## config.mk

```make
export PLATFORM = ihp-sg13g2
export DESIGN_NAME = coax_tx_scheduler
export DESIGN_NICKNAME = d
export VERILOG_FILES = /design/src/rtl/coax_tx_scheduler.sv
export SDC_FILE = /design/constraint.sdc
export NUM_CORES = 1
export LEC_CHECK = 0
export ABC_CLOCK_PERIOD_IN_PS = 1300
export BUFFER_PORTS_ARGS = -buffer_cell sg13g2_buf_2
export CELL_PAD_IN_SITES_DETAIL_PLACEMENT = 0
export CELL_PAD_IN_SITES_GLOBAL_PLACEMENT = 1
export CORE_MARGIN = 18
export CORE_UTILIZATION = 38
export DETAILED_ROUTE_END_ITERATION = 7
export GPL_TIMING_DRIVEN = 0
export PLACE_DENSITY = 0.83
export RECOVER_POWER = 100
export SYNTH_ARGS = -nofsm -noshare
export SYNTH_HDL_FRONTEND = slang
export SYNTH_SLANG_ARGS = --single-unit
```

## constraint.sdc

```tcl
create_clock -name clk -period 1.3 [get_ports clk]
set_input_delay 0 -clock clk [delete_from_list [all_inputs] [get_ports clk]]
set_output_delay 0 -clock clk [all_outputs]
set_load 0.02 [all_outputs]
```

## src/rtl/coax_tx_scheduler.sv

```systemverilog
// Frame-level round-robin scheduler feeding the buffered coax transmitter.
// Loads one whole frame into the FIFO, starts it, supervises the line, then holds an inter-frame gap.
module coax_tx_scheduler #(
  parameter int GAP_CLOCKS    = 16,
  parameter int START_TIMEOUT = 64,
  parameter int TIMER_WIDTH   = 8
) (
  input  logic        clk,
  input  logic        reset,
  input  logic [1:0]  req_valid,
  input  logic [19:0] req_data,
  input  logic [1:0]  req_last,
  output logic [1:0]  req_ready,
  output logic [9:0]  tx_data,
  output logic        tx_load_strobe,
  output logic        tx_start_strobe,
  input  logic        tx_empty,
  input  logic        tx_full,
  input  logic        tx_active,
  output logic        busy,
  output logic [1:0]  grant,
  output logic        frame_done,
  output logic        frame_error
);

  typedef enum logic [2:0] {
    IDLE,
    LOAD,
    DRAIN,
    START,
    WAIT_ACTIVE,
    WAIT_DONE,
    GAP
  } state_t;

  localparam logic [TIMER_WIDTH-1:0] GAP_LOAD   = TIMER_WIDTH'(GAP_CLOCKS);
  localparam logic [TIMER_WIDTH-1:0] START_LOAD = TIMER_WIDTH'(START_TIMEOUT);
  localparam logic [TIMER_WIDTH-1:0] ONE        = TIMER_WIDTH'(1);

  state_t                 state, state_nxt;
  logic [1:0]             grant_nxt;
  logic                   ptr, ptr_nxt;
  logic [TIMER_WIDTH-1:0] timer, timer_nxt;
  logic                   err, err_nxt;
  logic [1:0]             cand;
  logic                   win;
  logic                   own;
  logic                   own_valid;
  logic                   own_last;

  assign own       = grant[1];
  assign own_valid = req_valid[own];
  assign own_last  = req_last[own];
  assign tx_data   = own ? req_data[19:10] : req_data[9:0];
  assign busy      = (state != IDLE);
  assign cand      = req_valid & {2{tx_empty}};

  always_ff @(posedge clk or posedge reset) begin
    if (reset) begin
      state <= IDLE;
      grant <= 2'b00;
      ptr   <= 1'b0;
      timer <= '0;
      err   <= 1'b0;
    end else begin
      state <= state_nxt;
      grant <= grant_nxt;
      ptr   <= ptr_nxt;
      timer <= timer_nxt;
      err   <= err_nxt;
    end
  end

  always_comb begin
    state_nxt       = state;
    grant_nxt       = grant;
    ptr_nxt         = ptr;
    timer_nxt       = timer;
    err_nxt         = err;
    win             = 1'b0;
    req_ready       = 2'b00;
    tx_load_strobe  = 1'b0;
    tx_start_strobe = 1'b0;
    frame_done      = 1'b0;
    frame_error     = 1'b0;

    case (state)
      IDLE: begin
        if (cand != 2'b00) begin
          win       = (cand == 2'b11) ? ptr : cand[1];
          grant_nxt = win ? 2'b10 : 2'b01;
          ptr_nxt   = ~win;
          state_nxt = LOAD;
        end
      end

      LOAD: begin
        req_ready[own] = ~tx_full;
        tx_load_strobe = own_valid & ~tx_full;
        if (own_valid) begin
          // a full FIFO wins over a coinciding last marker: the word is refused
          if (tx_full) begin
            err_nxt   = 1'b1;
            state_nxt = DRAIN;
          end else if (own_last) begin
            state_nxt = START;
          end
        end
      end

      DRAIN: begin
        req_ready[own] = 1'b1;
        if (own_valid && own_last) state_nxt = START;
      end

      START: begin
        tx_start_strobe = 1'b1;
        timer_nxt       = START_LOAD;
        state_nxt       = WAIT_ACTIVE;
      end

      WAIT_ACTIVE: begin
        if (tx_active) begin
          state_nxt = WAIT_DONE;
        end else if (timer <= ONE) begin
          timer_nxt = '0;
          err_nxt   = 1'b1;
          state_nxt = WAIT_DONE;
        end else begin
          timer_nxt = timer - ONE;
        end
      end

      WAIT_DONE: begin
        if (!tx_active && tx_empty) begin
          frame_error = err;
          frame_done  = ~err;
          err_nxt     = 1'b0;
          if (GAP_CLOCKS == 0) begin
            grant_nxt = 2'b00;
            state_nxt = IDLE;
          end else begin
            timer_nxt = GAP_LOAD;
            state_nxt = GAP;
          end
        end
      end

      GAP: begin
        if (timer <= ONE) begin
          timer_nxt = '0;
          grant_nxt = 2'b00;
          state_nxt = IDLE;
        end else begin
          timer_nxt = timer - ONE;
        end
      end

      default: begin
        grant_nxt = 2'b00;
        state_nxt = IDLE;
      end
    endcase
  end

endmodule

```

==> results of run 1 <==
power by group through the flow:
stage | registers [W] | clock network, W | logic, W
floorplan | 0.000983 | 0 | 0.00112
global placement | 0.000987 | 0 | 0.00146
detailed placement | 0.000992 | 0 | 0.00154
CTS | 0.000988 | 0.000256 | 0.00163
global route | 0.00101 | 0.000276 | 0.00187
finish | 0.000993 | 0.000251 | 0.00170
registers in the layout, indices dropped and copies added (netlist names):
signal / flops
state: 3
timer: 8
ptr: 1
err: 1
grant: 2
worst register-to-register path: stages, from the launching register on:
cell and delay, ns:
sg13g2_dfrbpq_1 0.19, sg13g2_buf_1 0.17, sg13g2_mux2_1 0.14, sg13g2_nor2_1 0.03
sg13g2_a221oi_1 0.26, sg13g2_nand3_1 0.16, sg13g2_mux2_1 0.16
per-stage QoR:
step	worst slack [ns]	setup TNS, ns	power (W)	util
3_3_place_gp	0.158	0	0.00245	0.477
5_1_grt	-0.00506	-0.00718	0.00316	0.531
6_report	0.0749	0	0.00295	0.531
3_5_place_dp	-0.103	-0.518	0.00253	0.490
2_1_floorplan	0.253	0	0.00210	-
4_1_cts	0.00258	0	0.00287	0.516
cells in the mapped netlist (all sizes together):
cell | number | area share
a21o | 8 | 0.048
a22oi | 2 | 0.010
a221oi | 2 | 0.014
nand3b | 1 | 0.0060
buf | 7 | 0.048
xnor2 | 1 | 0.0069
nor2b | 6 | 0.028
nand2 | 13 | 0.046
a21oi | 13 | 0.059
nand3 | 5 | 0.022
nor4 | 5 | 0.036
mux2 | 13 | 0.11
nand2b | 5 | 0.022
and2 | 5 | 0.022
and3 | 2 | 0.012
nor3 | 5 | 0.025
dfrbpq | 15 | 0.35
or2 | 1 | 0.0043
nor2 | 11 | 0.038
inv | 11 | 0.029
o21ai | 15 | 0.065
kinds of logic after synthesis:
kind of cell	count (synthesis)	share of synthesized area
AND/OR/NAND/NOR	59	0.260
multiplexers	13	0.112
AO/OA/AOI/OAI	40	0.195
flip-flops	15	0.349
buffers and inverters	18	0.0775
XOR/XNOR	1	0.00688
timing repair:
item / CTS / global route
setup buffers: 4 / 5
gates resized for setup: 9 / 11
setup endpoints to repair: 9 / 9
pin swaps: 1 / 2
gates cloned: 0 / 0
cells in the final DEF (no fill, tap or decap), drive strengths merged:
master / synthesis / layout
a22oi: 2 / 2
a21oi: 13 / 13
or2: 1 / 1
inv: 11 / 12
nand2: 13 / 13
a21o: 8 / 8
mux2: 13 / 13
buf: 7 / 77
and3: 2 / 2
and2: 5 / 5
a221oi: 2 / 2
nor4: 5 / 5
nor2: 11 / 11
dfrbpq: 15 / 15
nand2b: 5 / 5
nor2b: 6 / 6
xnor2: 1 / 1
nor3: 5 / 5
o21ai: 15 / 15
nand3b: 1 / 1
nand3: 5 / 5
worst max path at each step:
stage                            to  slack, ns
5_1_grt                  frame_done     -0.005
3_5_place_dp             frame_done      -0.10
2_1_floorplan  state[0]$_DFFE_PP0P_       0.25
6_report       state[0]$_DFFE_PP0P_       0.07
3_3_place_gp   timer[6]$_DFFE_PP0P_       0.16
4_1_cts                  frame_done      0.003
per-layer routing:
layer / share of wire / up-vias
Metal5: 0 / -
Metal4: 0.025 / 0
Metal3: 0.44 / 26
Metal2: 0.54 / 533
Metal1: - / 668
final cells by class:
type | count | area share
clock inverters | 1 | 0.00193
clock buffers | 5 | 0.0257
inverters | 11 | 0.0219
repair buffers | 65 | 0.223
flip-flops and latches | 15 | 0.263
plain buffers | 7 | 0.0302
multi-input cells | 113 | 0.435
==> tab_implementation.tex, run 1 <==
\begin{tabular}{lr}
\hline
Metric & Value \\
\hline
\multicolumn{2}{l}{\textbf{Outcome}} \\
\quad Result of the run & completed \\
\multicolumn{2}{l}{\textbf{Route}} \\
\quad Total number of vias & 1227 \\
\quad Vias per cell & 5.65 \\
\quad Metal3 wire length & 2.27 mm \\
\quad Antenna Nets Post-Route & 0 \\
\quad Final routed wire length divided by cell count & 23.9 um \\
\quad Detailed Route Iter0 Violations & 61 \\
\quad DRC violation count after routing & 0 \\
\quad Metal4 routed wirelength & 127 um \\
\quad Detailed Routing Iterations Pass 1 & 4 \\
\quad Wire length on Metal2 & 2.78 mm \\
\quad Wirelength, routed & 5.18 mm \\
\multicolumn{2}{l}{\textbf{Critical path}} \\
\quad Critical path launch point type & register \\
\quad CP bufs+invs & 1 \\
\quad Crit path arrival time & 1.29 ns \\
\quad FF-to-FF setup slack & 0.07 ns \\
\quad CP Depth & 6 \\
\quad Critical Path Start & grant[1]\$\_DFFE\_PP0P\_ \\
\quad Critical path type & reg -> reg \\
\quad Slowest stage cell, crit path & sg13g2\_a221oi\_1 \\
\quad Critical path's largest stage delay & 0.26 ns \\
\quad Crit-path max FO & 7 \\
\quad Cell-by-cell trace of the critical path & buf\_1 -> mux2\_1 -> nor2\_1 -> a221oi\_1 -> nand3\_1 -> mux2\_1 \\
\quad Worst path most repeated cell & sg13g2\_mux2\_1 \\
\quad Top cell family by delay on the critical path & multiplexers \\
\quad Depth of the worst register-to-register path & 6 \\
\quad Data required, critical path & 1.36 ns \\
\quad Launch point of the worst reg-to-reg path & grant[1]\$\_DFFE\_PP0P\_ \\
\quad Reg-to-reg endpoint & state[0]\$\_DFFE\_PP0P\_ \\
\quad Nature of the critical path endpoint & register \\
\multicolumn{2}{l}{\textbf{Power}} \\
\quad Sequential share of power & 0.337 \\
\quad Clock group share of total power & 0.085 \\
\quad Maximum vdd ir drop & 0.00665 V \\
\quad Switching Share & 0.372 \\
\quad Combinational share of power & 0.578 \\
\quad Total power divided by cell area & 1050 nW/um2 \\
\quad Reported leakage power & 169 nW \\
\quad Switching Power & 0.00109 W \\
\quad Design internal power & 0.00185 W \\
\multicolumn{2}{l}{\textbf{Final layout}} \\
\quad Number of cells in the finished layout apart from fillers & 217 \\
\quad Area used by multi-input combinational logic & 1230 um2 \\
\quad Fillcell total & 333 \\
\quad Antenna Diode Count & 0 \\
\quad Share of post-route cells with drive strength above 1 & 0.286 \\
\quad Total number of nets in the final design & 247 \\
\quad Final Instance Area & 2820 um2 \\
\quad Area delta synth->final & 33.7\% \\
\quad Register area & 740 um2 \\
\multicolumn{2}{l}{\textbf{GRT}} \\
\quad Via count of the first global-routing pass & 1249 \\
\quad Fraction of Metal2 tracks used by global routing & 0.163 \\
\quad Initial antenna violation count & 0 \\
\quad Pin count of the biggest net entering global routing & 9 \\
\quad Remaining global-route overflow & 0 \\
\quad GRT Resource Usage Total & 0.0607 \\
\quad Busiest layer in global routing & Metal2 \\
\quad Metal3 Track Usage GR & 0.0893 \\
\quad Metal4 track demand over resource in global routing & 0 \\
\quad Wire length of the first global-routing pass & 8.14 mm \\
\multicolumn{2}{l}{\textbf{Clock tree}} \\
\quad Clock network latency to the later pin of the worst-skew pair & 0.18 ns \\
\quad Number of buffers inserted by hold repair at cts & 0 \\
\quad Clock H-tree levels & 2 \\
\quad Buffer depth of the longest clock path & 2 \\
\quad Clock input transition at the sequential cells of the worst setup and hold paths & 0.04 ns \\
\quad CTS tree & done \\
\quad Number of buffers added by the clock tree synthesis step & 5 \\
\quad CTS sink count & 15 \\
\quad Buffer cell driving the clock tree root & sg13g2\_buf\_4 \\
\multicolumn{2}{l}{\textbf{Yosys}} \\
\quad Synthesis warning total & 1 \\
\quad Mapped Cells & 146 \\
\quad Mean post-synth cell area & 14.4 um2 \\
\quad Post-synthesis cell type count & 30 \\
\quad Sequential element share of the synthesized area & 0.349 \\
\quad Post-synth net total & 175 \\
\quad Summed instance area of the synthesized netlist & 2110 um2 \\
\quad Number of storage elements in the synthesis netlist & 15 \\
\multicolumn{2}{l}{\textbf{Floorplan}} \\
\quad Boundary Pins & 48 \\
\quad Initial standard-cell utilization of the core & 0.397 \\
\quad X dimension of the die & 110 um \\
\quad Die Footprint & 12200 um2 \\
\quad Height of the die & 110 um \\
\quad Floorplan row count & 19 \\
\quad Number of well taps & 0 \\
\quad Core region area & 5310 um2 \\
\multicolumn{2}{l}{\textbf{Placement}} \\
\quad Half-perimeter wire length after placement & 4.27 mm \\
\quad Number of port buffers & 47 \\
\quad Final Wtd Congestion & 0.555 \\
\quad Placed Cells incl. Taps & 202 \\
\quad Placed inst area & 2600 um2 \\
\multicolumn{2}{l}{\textbf{STA}} \\
\quad Post-Route Skew & 0.00526 ns \\
\quad Transition time of the tightest slew-check pin & 0.270 ns \\
\quad Final Cycle Share & 0.942 \\
\quad Max transition margin & 0.892 \\
\quad Number of failing setup endpoints in the final timing report & 0 \\
\quad Max Clock Freq & 0.816 GHz \\
\quad Hold Worst Slack & 0.106 ns \\
\quad Pins over their fanout limit & 0 \\
\quad RSZ-0062 raised after global routing & yes \\
\quad Number of pins with negative max-slew slack in the final report & 0 \\
\quad Minimum period implied by the final worst setup slack & 1.23 ns \\
\quad Hold violation total from the final report & 0 \\
\multicolumn{2}{l}{\textbf{Min path}} \\
\quad Cells on Worst Hold Path & 4 \\
\quad Path category of the worst min-delay check & in -> reg \\
\quad Hold\_sp & req\_valid[1] \\
\quad Capture endpoint of the worst hold path & ptr\$\_DFFE\_PP0P\_ \\
\multicolumn{2}{l}{\textbf{Run}} \\
\quad \# Max-Cap Violations & 0 \\
\hline
\end{tabular}
(Power assumes the default switching activity.)
==> inputs of run 2 (changes only) <==
--- a/config.mk
+++ b/config.mk
@@ -13,6 +13,7 @@
 export CORE_UTILIZATION = 38
 export DETAILED_ROUTE_END_ITERATION = 7
 export GPL_TIMING_DRIVEN = 0
+export HOLD_SLACK_MARGIN = 0.08
 export PLACE_DENSITY = 0.83
 export RECOVER_POWER = 100
 export SYNTH_ARGS = -nofsm -noshare
==> constraint.sdc (replaced) <==
create_clock -name clk -period 1.3 [get_ports clk]
set_input_delay 0 -clock clk [delete_from_list [all_inputs] [get_ports clk]]
set_output_delay 0 -clock clk [all_outputs]
set_load 0.01 [all_outputs]
==> run 2 against run 1 <==
Compared with the run above:
- core utilization shrank 0.24 points
- final cell count is 0.92% lower
- register-to-register slack barely moved
- via count down 0.41%
- sequential cell count unchanged
- critical path type unchanged
- largest power group unchanged
==> tab_implementation.tex, run 2 (synthesis results as in run 1) <==
\begin{tabular}{lr}
\hline
Metric & Value \\
\hline
\multicolumn{2}{l}{\textbf{Critical path}} \\
\quad Critical path type & reg -> reg \\
\quad Nature of the critical path endpoint & register \\
\quad Crit path arrival time & 1.28 ns (about the same) \\
\quad Launch point of the worst reg-to-reg path & state[2]\$\_DFFE\_PP0P\_ \\
\quad Depth of the worst register-to-register path & 6 (unchanged) \\
\quad FF-to-FF setup slack & 0.08 ns (about the same) \\
\quad Crit-path max FO & 8 (+1) \\
\quad Critical path launch point type & register \\
\quad Reg-to-reg endpoint & state[0]\$\_DFFE\_PP0P\_ \\
\quad Data required, critical path & 1.36 ns (about the same) \\
\multicolumn{2}{l}{\textbf{Min path}} \\
\quad Cells on Worst Hold Path & 4 (unchanged) \\
\quad Capture endpoint of the worst hold path & ptr\$\_DFFE\_PP0P\_ \\
\quad Hold\_sp & req\_valid[1] \\
\quad Path category of the worst min-delay check & in -> reg \\
\multicolumn{2}{l}{\textbf{STA}} \\
\quad Pins over their fanout limit & 0 (unchanged) \\
\quad RSZ-0062 raised after global routing & no \\
\quad Post-Route Skew & 0.00490 ns (-0.000366 ns) \\
\quad Hold Worst Slack & 0.107 ns (+0.000937 ns) \\
\quad Transition time of the tightest slew-check pin & 0.273 ns (+0.00273 ns) \\
\quad Number of failing setup endpoints in the final timing report & 0 (unchanged) \\
\quad Minimum period implied by the final worst setup slack & 1.22 ns (-0.00901 ns) \\
\quad Hold violation total from the final report & 0 (unchanged) \\
\quad Number of pins with negative max-slew slack in the final report & 0 (unchanged) \\
\quad Max Clock Freq & 0.822 GHz (+0.74\%) \\
\quad Max transition margin & 0.891 (-0.00109) \\
\quad Final Cycle Share & 0.935 (-0.00693) \\
\multicolumn{2}{l}{\textbf{Clock tree}} \\
\quad Number of buffers inserted by hold repair at cts & 0 (unchanged) \\
\quad Clock input transition at the sequential cells of the worst setup and hold paths & 0.04 ns (about the same) \\
\quad CTS sink count & 15 (unchanged) \\
\quad CTS tree & done \\
\quad Clock network latency to the later pin of the worst-skew pair & 0.18 ns (about the same) \\
\quad Clock H-tree levels & 2 (unchanged) \\
\quad Buffer depth of the longest clock path & 2 (unchanged) \\
\quad Number of buffers added by the clock tree synthesis step & 5 (unchanged) \\
\quad Buffer cell driving the clock tree root & sg13g2\_buf\_4 \\
\multicolumn{2}{l}{\textbf{Final layout}} \\
\quad Share of post-route cells with drive strength above 1 & 0.293 (+0.00731) \\
\quad Total number of nets in the final design & 245 (-0.81\%) \\
\quad Flip-flop count of the largest register after layout & 8 (unchanged) \\
\quad Antenna Diode Count & 0 (unchanged) \\
\quad Most flops, register & timer \\
\quad Area delta synth->final & 33.1\% \\
\quad Leading registers by flop count & timer: 8 flops, state: 3 flops, grant: 2 flops \\
\quad Most used cells in the layout excluding fill and tap cells & 37 x sg13g2\_buf\_2, 25 x sg13g2\_buf\_1, 15 x sg13g2\_o21ai\_1 \\
\quad Leading cell type in the layout, fill and taps excluded & sg13g2\_buf\_2 \\
\quad Fillcell total & 334 (+0.30\%) \\
\quad Number of cells in the finished layout apart from fillers & 215 (-0.92\%) \\
\multicolumn{2}{l}{\textbf{Power}} \\
\quad Switching Share & 0.356 (-0.0159) \\
\quad Clock group share of total power & 0.086 (about the same) \\
\quad Maximum vdd ir drop & 0.00661 V (-0.54\%) \\
\quad Combinational share of power & 0.571 (-0.007) \\
\quad Design internal power & 0.00187 W (+0.82\%) \\
\quad Sequential share of power & 0.343 (+0.006) \\
\quad Switching Power & 0.00103 W (-5.9\%) \\
\quad Reported leakage power & 170 nW (+0.62\%) \\
\quad Total power divided by cell area & 1030 nW/um2 (-1.2\%) \\
\multicolumn{2}{l}{\textbf{Floorplan}} \\
\quad Die Footprint & 12200 um2 (unchanged) \\
\quad Boundary Pins & 48 (unchanged) \\
\quad Number of well taps & 0 (unchanged) \\
\quad Height of the die & 110 um (unchanged) \\
\quad Core region area & 5310 um2 (unchanged) \\
\quad Floorplan row count & 19 (unchanged) \\
\quad Initial standard-cell utilization of the core & 0.397 (unchanged) \\
\quad X dimension of the die & 110 um (unchanged) \\
\multicolumn{2}{l}{\textbf{Run}} \\
\quad \# Max-Cap Violations & 0 (unchanged) \\
\multicolumn{2}{l}{\textbf{Route}} \\
\quad Metal4 routed wirelength & 115 um (-9.4\%) \\
\quad Wire length on Metal2 & 2.76 mm (-0.93\%) \\
\quad Antenna Nets Post-Route & 0 (unchanged) \\
\quad DRC violation count after routing & 0 (unchanged) \\
\quad Vias per cell & 5.68 (+0.52\%) \\
\quad Final routed wire length divided by cell count & 23.9 um (+0.21\%) \\
\quad Detailed Routing Iterations Pass 1 & 4 (unchanged) \\
\quad Wirelength, routed & 5.14 mm (-0.71\%) \\
\quad Total number of vias & 1222 (-0.41\%) \\
\quad Metal3 wire length & 2.27 mm (about the same) \\
\quad Detailed Route Iter0 Violations & 61 (unchanged) \\
\multicolumn{2}{l}{\textbf{GRT}} \\
\quad Initial antenna violation count & 0 (unchanged) \\
\quad Wire length of the first global-routing pass & 8.14 mm (unchanged) \\
\quad Pin count of the biggest net entering global routing & 9 (unchanged) \\
\quad Remaining global-route overflow & 0 (unchanged) \\
\quad Via count of the first global-routing pass & 1249 (unchanged) \\
\quad GRT Resource Usage Total & 0.0607 (unchanged) \\
\multicolumn{2}{l}{\textbf{Placement}} \\
\quad Half-perimeter wire length after placement & 4.27 mm (unchanged) \\
\quad Number of port buffers & 47 (unchanged) \\
\quad Placed Cells incl. Taps & 202 (unchanged) \\
\quad Final Wtd Congestion & 0.555 (unchanged) \\
\multicolumn{2}{l}{\textbf{Outcome}} \\
\quad Result of the run & completed \\
\hline
\end{tabular}
run 2: critical path, stage by stage (launching register included):
cell and delay (ns):
sg13g2_dfrbpq_2 0.20, sg13g2_buf_4 0.10, sg13g2_buf_1 0.15, sg13g2_nor2_1 0.07
sg13g2_a221oi_1 0.26, sg13g2_nand3_1 0.16, sg13g2_mux2_1 0.16
run 2: timing repair:
item | CTS | global route
resized for setup | 9 | 11
endpoints found under the setup margin | 9 | 9
setup buffers | 4 | 3
endpoints found under the hold margin | 0 | 0
pin swaps | 1 | 2
run 2: cell type report:
type                       count  area, um2  share of cell area
multi-input combinational    113       1230               0.437
sequential                    15        740               0.264
timing repair buffer          63        599               0.213
buffer                         7        102              0.0362
clock buffer                   5       72.6              0.0259
inverter                      11       61.7              0.0220
clock inverter                 1       5.44             0.00194
run 2: through the flow:
step                       util  instance area, um2  setup WS (ns)  power (W)  TNS (ns)
after floorplan               -                2110          0.291    0.00204         0
after global placement    0.477                2530          0.158    0.00238         0
after detailed placement  0.490                2600        -0.0872    0.00247    -0.487
after CTS                 0.516                2740         0.0182    0.00281         0
after global routing      0.529                2810        0.00334    0.00311         0
final                     0.529                2810         0.0840    0.00290         0
run 2: metal layers:
metal | track usage | vias to the layer above | part of all wire
Metal1 | - | 665 | -
Metal2 | 0.163 | 539 | 0.54
Metal3 | 0.0893 | 18 | 0.44
Metal4 | 0 | 0 | 0.022
Metal5 | 0 | - | 0
run 2: how the worst max path moves through the flow:
stage | start | end | slack (ns) | cells after the start
6_report | state[2]$_DFFE_PP0P_ | state[0]$_DFFE_PP0P_ | 0.08 | 6
5_1_grt | state[0]$_DFFE_PP0P_ | frame_done | 0.003 | 10
4_1_cts | state[0]$_DFFE_PP0P_ | frame_done | 0.02 | 10
3_5_place_dp | state[0]$_DFFE_PP0P_ | frame_done | -0.09 | 10
3_3_place_gp | state[1]$_DFFE_PP0P_ | timer[6]$_DFFE_PP0P_ | 0.16 | 5
2_1_floorplan | grant[1]$_DFFE_PP0P_ | state[0]$_DFFE_PP0P_ | 0.29 | 6
run 2: power groups by stage:
stage | sequential [W] | clock, W | combinational, W
2_1_floorplan | 0.000975 | 0 | 0.00106
3_3_place_gp | 0.000987 | 0 | 0.00140
3_5_place_dp | 0.000992 | 0 | 0.00148
4_1_cts | 0.000988 | 0.000256 | 0.00157
5_1_grt | 0.00101 | 0.000276 | 0.00182
6_report | 0.000995 | 0.000249 | 0.00165
==> inputs of run 3 (changes only) <==
--- a/config.mk
+++ b/config.mk
@@ -5,12 +5,13 @@
 export SDC_FILE = /design/constraint.sdc
 export NUM_CORES = 1
 export LEC_CHECK = 0
+export ABC_AREA = 1
 export ABC_CLOCK_PERIOD_IN_PS = 1300
 export BUFFER_PORTS_ARGS = -buffer_cell sg13g2_buf_2
 export CELL_PAD_IN_SITES_DETAIL_PLACEMENT = 0
 export CELL_PAD_IN_SITES_GLOBAL_PLACEMENT = 1
 export CORE_MARGIN = 18
-export CORE_UTILIZATION = 38
+export CORE_UTILIZATION = 36
 export DETAILED_ROUTE_END_ITERATION = 7
 export GPL_TIMING_DRIVEN = 0
 export HOLD_SLACK_MARGIN = 0.08
@@ -19,3 +20,4 @@
 export SYNTH_ARGS = -nofsm -noshare
 export SYNTH_HDL_FRONTEND = slang
 export SYNTH_SLANG_ARGS = --single-unit
+export TNS_END_PERCENT = 10
==> run 3 against run 2 <==
Compared with the run above:
- power fell by 17%
- fmax grew 1.8%
- critical path depth grew 4
- first-iteration DRC count fell by 26%
- global-route usage decreased by 0.56 points
- critical path type unchanged
- area after synthesis fell by 6.7%
- sequential cell count stayed put
==> tab_implementation.tex, run 3 <==
\begin{tabular}{lr}
\hline
Metric & Value \\
\hline
\multicolumn{2}{l}{\textbf{Route}} \\
\quad Antenna Nets Post-Route & 0 (unchanged) \\
\quad Wirelength, routed & 4.67 mm (-9.1\%) \\
\quad Wire length on Metal2 & 2.47 mm (-11\%) \\
\quad Metal4 routed wirelength & 60 um (-48\%) \\
\quad DRC violation count after routing & 0 (unchanged) \\
\quad Final routed wire length divided by cell count & 21.3 um (-11\%) \\
\quad Metal3 wire length & 2.14 mm (-5.4\%) \\
\quad Total number of vias & 1173 (-4.0\%) \\
\quad Vias per cell & 5.36 (-5.8\%) \\
\quad Detailed Route Iter0 Violations & 45 (-26\%) \\
\quad Detailed Routing Iterations Pass 1 & 4 (unchanged) \\
\multicolumn{2}{l}{\textbf{Yosys}} \\
\quad Sequential element share of the synthesized area & 0.374 (+0.0251) \\
\quad Number of storage elements in the synthesis netlist & 15 (unchanged) \\
\quad Mean post-synth cell area & 12.7 um2 (-12\%) \\
\quad Post-synth net total & 184 (+5.1\%) \\
\quad Synthesis warning total & 1 (unchanged) \\
\quad Area share of the largest cell type after synthesis & 0.374 (+0.0251) \\
\quad Post-synthesis cell type count & 22 (-27\%) \\
\quad Most common cell in the synthesized netlist & sg13g2\_nand2\_1 \\
\quad Leading cell types by count after synthesis & 30 x sg13g2\_nand2\_1, 21 x sg13g2\_inv\_1, 19 x sg13g2\_nor2\_1 \\
\quad Summed instance area of the synthesized netlist & 1970 um2 (-6.7\%) \\
\quad Cell type with the largest total area after synthesis & sg13g2\_dfrbpq\_1 \\
\quad Mapped Cells & 155 (+6.2\%) \\
\quad Leading cell types by total area after synthesis & sg13g2\_dfrbpq\_1 37\%, sg13g2\_nand2\_1 11\%, sg13g2\_mux2\_1 9.2\% \\
\quad Predominant post-synthesis flop cell & sg13g2\_dfrbpq\_1 \\
\multicolumn{2}{l}{\textbf{Floorplan}} \\
\quad Boundary Pins & 48 (unchanged) \\
\quad Initial standard-cell utilization of the core & 0.373 (-0.0242) \\
\quad Number of well taps & 0 (unchanged) \\
\quad Core region area & 5270 um2 (-0.65\%) \\
\quad Die Footprint & 12100 um2 (-1.0\%) \\
\quad X dimension of the die & 110 um (-0.52\%) \\
\quad Height of the die & 110 um (-0.52\%) \\
\quad Floorplan row count & 19 (unchanged) \\
\multicolumn{2}{l}{\textbf{Clock tree}} \\
\quad CTS sink count & 15 (unchanged) \\
\quad Buffer cell driving the clock tree root & sg13g2\_buf\_4 \\
\quad CTS tree & done \\
\quad Clock H-tree levels & 2 (unchanged) \\
\quad Clock input transition at the sequential cells of the worst setup and hold paths & 0.04 ns (about the same) \\
\quad Number of buffers added by the clock tree synthesis step & 5 (unchanged) \\
\quad Buffer depth of the longest clock path & 2 (unchanged) \\
\quad Clock network latency to the later pin of the worst-skew pair & 0.19 ns (about the same) \\
\multicolumn{2}{l}{\textbf{Critical path}} \\
\quad Launch point of the worst reg-to-reg path & state[0]\$\_DFFE\_PP0P\_ \\
\quad Depth of the worst register-to-register path & 10 (+4) \\
\quad Critical path type & reg -> reg \\
\quad Crit-path max FO & 8 (unchanged) \\
\quad FF-to-FF setup slack & 0.11 ns (+0.02 ns) \\
\quad Nature of the critical path endpoint & register \\
\quad Crit path arrival time & 1.25 ns (-0.03 ns) \\
\quad Critical path launch point type & register \\
\quad Reg-to-reg endpoint & timer[6]\$\_DFFE\_PP0P\_ \\
\quad Data required, critical path & 1.35 ns (about the same) \\
\multicolumn{2}{l}{\textbf{Placement}} \\
\quad Number of port buffers & 47 (unchanged) \\
\quad Placed Cells incl. Taps & 207 (+2.5\%) \\
\quad Final Wtd Congestion & 0.610 (+9.9\%) \\
\quad Half-perimeter wire length after placement & 3.97 mm (-7.0\%) \\
\quad Setup slack after placement & -0.231 ns (-0.144 ns) \\
\quad Placed inst area & 2430 um2 (-6.6\%) \\
\multicolumn{2}{l}{\textbf{Power}} \\
\quad Sequential share of power & 0.390 (+0.047) \\
\quad Combinational share of power & 0.503 (-0.068) \\
\quad Switching Share & 0.359 (+0.00372) \\
\quad Reported leakage power & 179 nW (+5.3\%) \\
\quad Total power divided by cell area & 929 nW/um2 (-10\%) \\
\quad Sum of internal, switching and leakage power & 0.00241 W (-17\%) \\
\quad Switching Power & 0.000866 W (-16\%) \\
\quad Maximum vdd ir drop & 0.00749 V (+13\%) \\
\quad Design internal power & 0.00154 W (-17\%) \\
\quad Clock group share of total power & 0.107 (+0.021) \\
\multicolumn{2}{l}{\textbf{Final layout}} \\
\quad Flip-flop count of the largest register after layout & 8 (unchanged) \\
\quad Fillcell total & 332 (-0.60\%) \\
\quad Leading registers by flop count & timer: 8 flops, state: 3 flops, grant: 2 flops \\
\quad Leading cell type in the layout, fill and taps excluded & sg13g2\_buf\_2 \\
\quad Area delta synth->final & 31.9\% \\
\quad Final Instance Area & 2590 um2 (-7.6\%) \\
\quad Total number of nets in the final design & 249 (+1.6\%) \\
\quad Share of post-route cells with drive strength above 1 & 0.283 (-0.00992) \\
\quad Antenna Diode Count & 0 (unchanged) \\
\quad Most flops, register & timer \\
\quad Most used cells in the layout excluding fill and tap cells & 42 x sg13g2\_buf\_2, 31 x sg13g2\_nand2\_1, 21 x sg13g2\_inv\_1 \\
\quad Number of cells in the finished layout apart from fillers & 219 (+1.9\%) \\
\multicolumn{2}{l}{\textbf{STA}} \\
\quad Max Clock Freq & 0.837 GHz (+1.8\%) \\
\quad Number of pins with negative max-slew slack in the final report & 0 (unchanged) \\
\quad Final Cycle Share & 0.919 (-0.0166) \\
\quad Max transition margin & 0.910 (+0.0188) \\
\quad Transition time of the tightest slew-check pin & 0.226 ns (-0.0472 ns) \\
\quad Pins over their fanout limit & 0 (unchanged) \\
\quad Minimum period implied by the final worst setup slack & 1.19 ns (-0.0216 ns) \\
\quad Total Negative Setup Slacks & 0 ns (unchanged) \\
\quad Number of failing setup endpoints in the final timing report & 0 (unchanged) \\
\quad Hold violation total from the final report & 0 (unchanged) \\
\quad Post-Route Skew & 0.00621 ns (+0.00132 ns) \\
\quad Worst setup slack after layout & 0.106 ns (+0.0216 ns) \\
\multicolumn{2}{l}{\textbf{Min path}} \\
\quad Hold\_sp & tx\_active \\
\quad Cells on Worst Hold Path & 4 (unchanged) \\
\quad Capture endpoint of the worst hold path & err\$\_DFFE\_PP0P\_ \\
\quad Path category of the worst min-delay check & in -> reg \\
\multicolumn{2}{l}{\textbf{Outcome}} \\
\quad Result of the run & completed \\
\multicolumn{2}{l}{\textbf{GRT}} \\
\quad Via count of the first global-routing pass & 1196 (-4.2\%) \\
\quad Pin count of the biggest net entering global routing & 9 (unchanged) \\
\quad Remaining global-route overflow & 0 (unchanged) \\
\quad Initial antenna violation count & 0 (unchanged) \\
\quad Wire length of the first global-routing pass & 7.34 mm (-9.7\%) \\
\quad GRT Resource Usage Total & 0.0551 (-0.00559) \\
\multicolumn{2}{l}{\textbf{Run}} \\
\quad \# Max-Cap Violations & 0 (unchanged) \\
\hline
\end{tabular}
==> run 3: changes by cell type after synthesis, sizes merged, moves of 3 or more <==
cell   previous run  this run
inv              11        24
nand3             5         9
nor4              5         0
a21o              8         0
nor2             11        23
a21oi            13         9
and2              5         1
nor3              5         2
mux2             13        10
buf               7         3
nand2            13        31
==> run 3: how the worst max path moves through the flow <==
stage                     slack, ns                   end            startpoint
final                          0.11  timer[6]$_DFFE_PP0P_  state[0]$_DFFE_PP0P_
after global placement         0.14  timer[4]$_DFFE_PP0P_  state[2]$_DFFE_PP0P_
after detailed placement      -0.23  timer[6]$_DFFE_PP0P_  state[1]$_DFFE_PP0P_
after floorplan                0.31  timer[0]$_DFFE_PP0P_  state[1]$_DFFE_PP0P_
after global routing          -0.02  timer[6]$_DFFE_PP0P_  state[0]$_DFFE_PP0P_
after CTS                     0.005  timer[4]$_DFFE_PP0P_  state[1]$_DFFE_PP0P_
==> run 3: worst max-delay path, stage by stage (launching register included) <==
cell and delay, ns:
sg13g2_dfrbpq_2 0.22, sg13g2_inv_2 0.06, sg13g2_nor2_2 0.08, sg13g2_nand2_1 0.12
sg13g2_nor2b_1 0.10, sg13g2_nand3b_1 0.10, sg13g2_buf_4 0.10, sg13g2_buf_8 0.08
sg13g2_nor2_2 0.05, sg13g2_nand2b_1 0.06, sg13g2_nand3_1 0.09
==> run 3: cells by family (layout without fill, tap and decap cells) <==
kind of cell,after synthesis,count (layout),share of synthesized area
XOR/XNOR,1,1,0.00738
multiplexers,10,10,0.0923
buffers and inverters,27,91,0.0923
AND/OR/NAND/NOR,77,77,0.319
AO/OA/AOI/OAI,25,25,0.115
flip-flops,15,15,0.374
==> run 3: repair_timing <==
action	CTS	global route
gates cloned	0	0
gates resized for setup	3	6
hold buffers	2	0
setup buffers	1	3
setup endpoints to repair	9	8
hold endpoints to repair	1	0
pin swaps	2	4
==> run 3: routing by layer <==
metal   GRT usage  vias to the layer above  share of wire
Metal3     0.0876                       14           0.46
Metal2      0.140                      520           0.53
Metal1          -                      639              -
Metal5          0                        -              0
Metal4          0                        0          0.013
==> run 3: stage by stage <==
stage           util  hold WS [ns]
2_1_floorplan      -        0.0954
6_report       0.492        0.0867
3_5_place_dp   0.461         0.216
5_1_grt        0.492         0.118
4_1_cts        0.484        0.0865
3_3_place_gp   0.454         0.213
==> run 3: final cells by class <==
type | instances | area (um2) | share of cell area
buffer | 3 | 45.4 | 0.0175
clock buffer | 5 | 72.6 | 0.0280
clock inverter | 1 | 5.44 | 0.00210
inverter | 24 | 138 | 0.0531
multi-input combinational | 113 | 1050 | 0.403
sequential | 15 | 738 | 0.285
timing repair buffer | 58 | 548 | 0.211
==> run 3: power groups by stage <==
stage          clock (W)  combinational, W  sequential [W]
2_1_floorplan          0          0.000797        0.000928
3_3_place_gp           0           0.00107        0.000940
3_5_place_dp           0           0.00112        0.000946
4_1_cts         0.000269           0.00115        0.000941
5_1_grt         0.000287           0.00136        0.000955
6_report        0.000259           0.00121        0.000940
